==> config.mk <==
export PLATFORM = asap7
export DESIGN_NAME = chan_scan_ctrl
export DESIGN_NICKNAME = d
export VERILOG_FILES = /design/src/rtl/chan_scan_ctrl.sv
export SDC_FILE = /design/constraint.sdc
export NUM_CORES = 1
export LEC_CHECK = 0
export BUFFER_PORTS_ARGS = -buffer_cell BUFx4_ASAP7_75t_R
export CORE_MARGIN = 2.5
export CORE_UTILIZATION = 40
export CORNER = BC
export CTS_CLUSTER_SIZE = 40
export DETAILED_ROUTE_END_ITERATION = 8
export PLACE_DENSITY_LB_ADDON = 0.1
export SYNTH_ARGS = -nofsm -noshare
export SYNTH_HDL_FRONTEND = slang
export SYNTH_SLANG_ARGS = --single-unit
==> constraint.sdc <==
# times in ps, capacitances in fF
create_clock -name clk -period 460 [get_ports clk]
set_clock_uncertainty 20 [all_clocks]
set_input_delay 69 -clock clk [delete_from_list [all_inputs] [get_ports clk]]
set_output_delay 69 -clock clk [all_outputs]
set_load 3 [all_outputs]
==> src/rtl/chan_scan_ctrl.sv <==
// Four-channel edge-count scanner: settle, gate, report per channel.
// Optional CHAN_SCAN_MASK_EN adds chan_mask to skip disabled channels.
module chan_scan_ctrl #(
    parameter int GATE_CYCLES   = 500,
    parameter int SETTLE_CYCLES = 4,
    parameter int CNT_W         = $clog2(GATE_CYCLES + 1)
) (
    input  logic             clk,
    input  logic             reset,
    input  logic [3:0]       sig_in,
    input  logic             start,
    input  logic             cont,
    input  logic             result_ready,
`ifdef CHAN_SCAN_MASK_EN
    input  logic [3:0]       chan_mask,
`endif
    output logic             busy,
    output logic [1:0]       ch_sel,
    output logic             result_valid,
    output logic [1:0]       result_ch,
    output logic [CNT_W-1:0] result_count
);

    localparam int MAXC = (GATE_CYCLES > SETTLE_CYCLES) ? GATE_CYCLES : SETTLE_CYCLES;
    localparam int TW   = $clog2(MAXC + 1);

    typedef enum logic [1:0] {
        S_IDLE,
        S_SETTLE,
        S_GATE,
        S_REPORT
    } state_t;

    state_t           state_q, state_d;
    logic [1:0]       ch_q, ch_d;
    logic [TW-1:0]    tmr_q, tmr_d;
    logic [CNT_W-1:0] cnt_q, cnt_d;
    logic             sig_d1_q, sig_d1_d;

    logic [3:0] mask;
    logic [1:0] first_ch, next_ch;
    logic       has_first, has_next;
    logic       cur_sig, edge_hit;

`ifdef CHAN_SCAN_MASK_EN
    assign mask = chan_mask;
`else
    assign mask = 4'hF;
`endif

    // Lowest enabled channel, and lowest enabled channel above the current one.
    always_comb begin
        first_ch  = 2'd0;
        has_first = 1'b0;
        next_ch   = 2'd0;
        has_next  = 1'b0;
        for (int i = 3; i >= 0; i--) begin
            if (mask[i]) begin
                first_ch  = 2'(i);
                has_first = 1'b1;
            end
            if (mask[i] && (i > int'(ch_q))) begin
                next_ch  = 2'(i);
                has_next = 1'b1;
            end
        end
    end

    assign cur_sig  = sig_in[ch_q];
    assign edge_hit = cur_sig ^ sig_d1_q;

    always_comb begin
        state_d  = state_q;
        ch_d     = ch_q;
        tmr_d    = tmr_q;
        cnt_d    = cnt_q;
        sig_d1_d = sig_d1_q;
        unique case (state_q)
            S_IDLE: begin
                if (start && has_first) begin
                    state_d  = S_SETTLE;
                    ch_d     = first_ch;
                    tmr_d    = TW'(SETTLE_CYCLES - 1);
                    cnt_d    = '0;
                    sig_d1_d = 1'b0;
                end
            end
            S_SETTLE: begin
                sig_d1_d = cur_sig;
                if (tmr_q == '0) begin
                    state_d = S_GATE;
                    tmr_d   = TW'(GATE_CYCLES - 1);
                end else begin
                    tmr_d = tmr_q - TW'(1);
                end
            end
            S_GATE: begin
                sig_d1_d = cur_sig;
                if (edge_hit && (cnt_q != '1)) begin
                    cnt_d = cnt_q + CNT_W'(1);
                end
                if (tmr_q == '0) begin
                    state_d = S_REPORT;
                end else begin
                    tmr_d = tmr_q - TW'(1);
                end
            end
            S_REPORT: begin
                if (result_ready) begin
                    if (has_next || (cont && has_first)) begin
                        state_d = S_SETTLE;
                        ch_d    = has_next ? next_ch : first_ch;
                        tmr_d   = TW'(SETTLE_CYCLES - 1);
                        cnt_d   = '0;
                    end else begin
                        state_d = S_IDLE;
                    end
                end
            end
            default: state_d = S_IDLE;
        endcase
    end

    always_ff @(posedge clk) begin
        if (reset) begin
            state_q  <= S_IDLE;
            ch_q     <= 2'd0;
            tmr_q    <= '0;
            cnt_q    <= '0;
            sig_d1_q <= 1'b0;
        end else begin
            state_q  <= state_d;
            ch_q     <= ch_d;
            tmr_q    <= tmr_d;
            cnt_q    <= cnt_d;
            sig_d1_q <= sig_d1_d;
        end
    end

    assign busy         = (state_q != S_IDLE);
    assign ch_sel       = ch_q;
    assign result_valid = (state_q == S_REPORT);
    assign result_ch    = ch_q;
    assign result_count = cnt_q;

endmodule

==> run metrics, run 1 <==
status=complete, no violations; worst min-delay path class=reg2reg; CTS root buf=BUFx2; CTS Buf Count=3; RSZ-0062 raised after global routing=no; Worst Max-Slew Pin Slew=86.1 ps; die area=approximately 150 um^2; drt pass-1 iters=3; Syn Area/Cell=0.119 um^2; Layout area overhead=16.6%; gr busiest metal=M2; global routing M2 resource utilization=0.0766; die height=12.3 um; Synth Instances=between 150 and 200; I/O Buffers=23; Final Wtd Congestion=0.521; Layout fillers=between 200 and 300; CP Max Fanout=13; PD cells=18200 nW/um^2; n_diodes=0; Tot GR Track Use=0.0339; most frequent cells in the layout=DFFHQNx1 (23), BUFx4 (23), INVx1 (22), OA21x2 (16), AND2x2 (13); slowest CP cell=DFFHQNx1; final setup fails=0; die outline width=approximately 12 um; Area contributors post-synth=DFFHQNx1 (31%), OA21x2 (7.6%), AND2x2 (5.3%); Critical Path AT=183 ps; slowest stage delay, CP=74 ps; first-pass GRT wire length=roughly 680 um; PostCTS Resize Cnt=0; Antenna Nets Post-Route=0; Leakage=around 16 nW; Initial Util=0.421; nets=208; H-tree depth=1; synthesis-stage register bit count=23; clock-pin slew reported for the worst setup and hold paths after clock tree synthesis=31 ps; crit path capture type=output pin; Hold Buf Count CTS=0; final worst-path cycle share=0.592; non-filler cells, final=250; DR WL/cell=1.65 um; maximum VDD drop=3780 uV; num rows=26; HPWL Detailed=between 300 and 400 um; max_slew headroom=0.731; CTS tree=done; YS warnings=1; Starting DRT DRC Count=53; GR Util M3=0.0610; sequential area share after synthesis=0.313; GR Util M4=0.0166; Max Slew Vio Count=0; total clock sinks=23; Net Count, Synth=roughly 190; maximum clock path buffer count=2; routed wire length=413 um; Fin. Hold Viols=0; worst skew pair latency=roughly 37 ps; IO Count=24; number of global-route vias before repair=1478; WP data required=roughly 370 ps; DR vias/cell=6.15; Synth top area share=0.313; post-route minimum period=272 ps; fmax=3.67 GHz; via count=1537; post-synth cell types=33; Placed Cells=246; critical-path cell list=OR2x2 > INVx1 > BUFx4; share of cells above drive strength 1=0.399; DR DRC count=0; postcts setup bufs=0; TNS Setup=0 ps; max-cap viol count=0; cell taking the most area after synthesis=DFFHQNx1; Crit Path Class=reg2out; synthesized cell area=21.4 um^2; GRT overflow=0; largest net degree at the start of global routing=15; Core ar.=50.8 um^2; CP Launch Type=flop
layer usage:
| layer | vias up | routed length (um) |
|---|---|---|
| M7 | - | 0 |
| M1 | 664 | - |
| M2 | 804 | 174 |
| M6 | 0 | 0 |
| M5 | 0 | 15 |
| M3 | 56 | 185 |
| M4 | 13 | 38 |
path summary, 6_finish.rpt:
path	endpoint	from	slack [ps]	depth (start not counted)
setup / recovery	result_valid	state_q[0]	188	3
setup reg to reg	result_count[1]	state_q[0]	202	6
hold reg to reg	result_count[4]	result_count[4]	18	1
hold / removal	result_count[4]	result_count[4]	18	1
sequential cells by signal, summed over array words and instances, names as in the netlist:
name / count
ch_sel: 2
result_count: 9
sig_d1_q: 1
state_q: 2
tmr_q: 9
report_power, final:
part / total, mW / leakage [nW] / switching (mW) / internal, mW
Sequential: 0.132 / 3.77 / 0.0258 / 0.106
Clock: 0.0481 / 0.359 / 0.0244 / 0.0238
Combinational: 0.274 / 12.1 / 0.140 / 0.134
cell usage after synthesis:
master and instances:
AND2x2 13, AND3x1 9, AND3x2 1, AND4x1 4, AO21x1 8, AO21x2 2, AO22x2 1, AO32x1 5
AOI21x1 6, AOI22x1 3, BUFx2 7, BUFx4f 1, BUFx6f 1, DFFHQNx1 23, INVx1 22, INVx3 1
NAND2x1 10, NAND2x2 1, NAND3x1 2, NOR2x1 8, NOR2x2 1, OA211x2 5, OA21x2 16, OA221x2 1
OAI21x1 7, OR2x2 4, OR2x4 1, OR3x1 8, OR3x2 1, OR4x1 1, OR4x2 3, OR5x1 3
XNOR2x2 1
final cells by class:
type | instances | area [um^2] | share of cell area
clock buffer | 4 | 0.452 | 0.0181
sequential | 23 | 6.71 | 0.269
timing repair buffer | 23 | 2.35 | 0.0941
tap | 52 | 1.52 | 0.0608
inverter | 23 | 1.04 | 0.0415
multi-input combinational | 125 | 12.9 | 0.517
cell families after synthesis:
group           count (synthesis)  share of synthesized area
simple gates                   70                      0.313
compound gates                 54                      0.282
buf+inv                        32                     0.0845
flops                          23                      0.313
xor+xnor                        1                    0.00749
worst max-delay path: cells and delay by family, from the launching register on:
family	cells	cell delay [ps]
buffers and inverters	2	36
DFF	1	74
and+or+nand+nor	1	34
stage by stage:
step | utilization | power, mW | hold WS [ps] | setup slack (ps) | instance area (um^2)
6_report | 0.491 | 0.454 | 18.5 | 188 | 24.9
5_1_grt | 0.491 | 0.473 | 20.6 | 180 | 24.9
4_1_cts | 0.491 | 0.455 | 19.2 | 187 | 24.9
3_5_place_dp | 0.482 | 0.409 | 18.1 | 202 | 24.5
3_3_place_gp | 0.482 | 0.408 | 17.8 | 203 | 24.5
2_1_floorplan | - | 0.388 | 15.9 | 219 | 21.4
(Power assumes the default switching activity.)
==> run 2, diff against run 1 <==
clock period = 254 ps   (was 460 ps; I/O delays follow)
==> run 2 against run 1 <==
  * Register-to-register slack worse by 190 ps
  * Global-route usage up 0.21 points
  * Sequential share of layout area down 0.81 points
  * Die area unchanged
  * Critical path depth up 4
  * Critical endpoint is now result_count[6]
  * Cell area up 3.1%
  * Power up 83%
  * Largest cell class unchanged
  * Core utilization up 1.5 points
  * Routed wire length up 5.1%
  * Clock power up 83%
  * Non-clock buffer count up 9
==> run metrics, run 2 (synthesis results as in run 1) <==
first-pass GRT wire length=731 um (+6.9%); worst min-delay path class=in2reg; WP data required=263 ps (-108 ps); register cell area after layout=6.71 um^2 (unchanged); RSZ-0062 raised after global routing=no; crit path capture type=flop; CP Max Fanout=8 (-5); clock-pin slew reported for the worst setup and hold paths after clock tree synthesis=30 ps (about the same); Crit Path Class=reg2reg; CTS tree=done; wire length on M3=201 um (+8.6%); CP Launch Type=flop; drt pass-1 iters=4 (+1); total clock sinks=23 (unchanged); Leakage=17.4 nW (+7.2%); R2R Path Start=ch_sel[1]; die height=12.3 um (unchanged); post-route minimum period=241 ps; via count=1656 (+7.7%); Final Wtd Congestion=0.520 (-0.13%); H-tree depth=1 (unchanged); Antenna Nets Post-Route=0 (unchanged); multi-input logic area=12.9 um^2 (unchanged); worst flop-to-flop path endpoint=result_count[6]; GRT overflow=0 (unchanged); reg2reg path depth=7 (+1); CTS root buf=BUFx2; die outline width=12.3 um (unchanged); n_diodes=0 (unchanged); PD cells=32300 nW/um^2 (+78%); PostCTS Resize Cnt=0 (unchanged); num rows=26 (unchanged); fmax=4.15 GHz; dpl ws=11.7 ps (-190 ps); most frequent cells in the layout=DFFHQNx1 (23), BUFx4 (23), INVx1 (22), OA21x2 (16), AND2x2 (13); Initial Util=0.421 (unchanged); status=complete, no violations; DR vias/cell=6.39 (+4.0%); routed wire length=434 um (+5.1%); Starting DRT DRC Count=45 (-15%); postcts setup bufs=0 (unchanged); routed length on M4=41 um (+7.9%); setup slack after layout=13.1 ps (-175 ps); DR WL/cell=1.68 um (+1.4%); TNS Setup=0 ps (unchanged); share of cells above drive strength 1=0.425 (+0.0261); max-cap viol count=0 (unchanged); max_slew headroom=0.844 (+0.114); final worst-path cycle share=0.949; CTS Buf Count=3 (unchanged); HPWL Detailed=349 um (+5.7%); Tot GR Track Use=0.0359 (+0.00205); Layout area overhead=20.2%; Core ar.=50.8 um^2 (unchanged); number of global-route vias before repair=1571 (+6.3%); maximum VDD drop=6860 uV (+81%); nets=217 (+4.3%); largest net degree at the start of global routing=15 (unchanged); hold path cells=3 (+2); Layout fillers=262 (-3.0%); WL M2=176 um (+1.1%); hold endpoint=ch_sel[1]; I/O Buffers=23 (unchanged); Fin. Hold Viols=0 (unchanged); maximum clock path buffer count=2 (unchanged); IO Count=24 (unchanged); DP Area=25.2 um^2 (+2.9%); r2r setup slk=13 ps (-189 ps); Max Slew Vio Count=0 (unchanged); post-route design area=25.7 um^2 (+3.1%); final setup fails=0 (unchanged); worst skew pair latency=37 ps (about the same); worst hold start=reset; total power=832 uW (+83%); Worst Max-Slew Pin Slew=49.8 ps (-36.3 ps); Hold Buf Count CTS=1 (+1); DR DRC count=0 (unchanged); Critical Path AT=250 ps (+67 ps); die area=152 um^2 (unchanged)
==> run 2: worst max-delay path by stage <==
stage | from | to | slack [ps] | depth (start not counted)
2_1_floorplan | result_count[2] | result_count[0] | 13 | 7
3_3_place_gp | result_count[4] | result_count[6] | 16 | 7
3_5_place_dp | result_count[4] | result_count[6] | 12 | 7
4_1_cts | result_count[4] | result_count[5] | 13 | 7
5_1_grt | result_count[4] | result_count[6] | 4 | 7
6_report | ch_sel[1] | result_count[6] | 13 | 7
==> run 2: layer usage <==
layer  up-vias  GRT usage  share of wire
M1         682          -              -
M2         873     0.0825           0.41
M3          88     0.0675           0.46
M4          13     0.0145          0.094
M5           0    0.00995          0.030
M6           0          0              0
M7           -          0              0
==> run 2: critical path: stages (launching register included) <==
cell	delay, ps
DFFHQNx1	48
INVx1	15
OA211x2	34
OR3x1	25
AO21x2	25
BUFx3	22
OR5x1	36
OAI21x1	7
==> run 2: stage by stage <==
stage                     std cells  hold slack (ps)   util
after CTS                       259             7.19  0.506
final                           259             7.79  0.506
after detailed placement        254             20.0  0.496
after global routing            259             6.07  0.506
after global placement          254             19.9  0.496
after floorplan                 180             15.9      -
==> run 2: layout make-up <==
class	instances	share of cell area
flip-flops and latches	23	0.261
multi-input cells	125	0.501
repair buffers	32	0.121
clock buffers	4	0.0176
well taps	52	0.0590
inverters	23	0.0402
==> run 2: report_power, final <==
| group | switching, mW | internal, mW | total, mW |
|---|---|---|---|
| logic | 0.262 | 0.250 | 0.512 |
| clock network | 0.0449 | 0.0430 | 0.0879 |
| registers | 0.0396 | 0.192 | 0.232 |
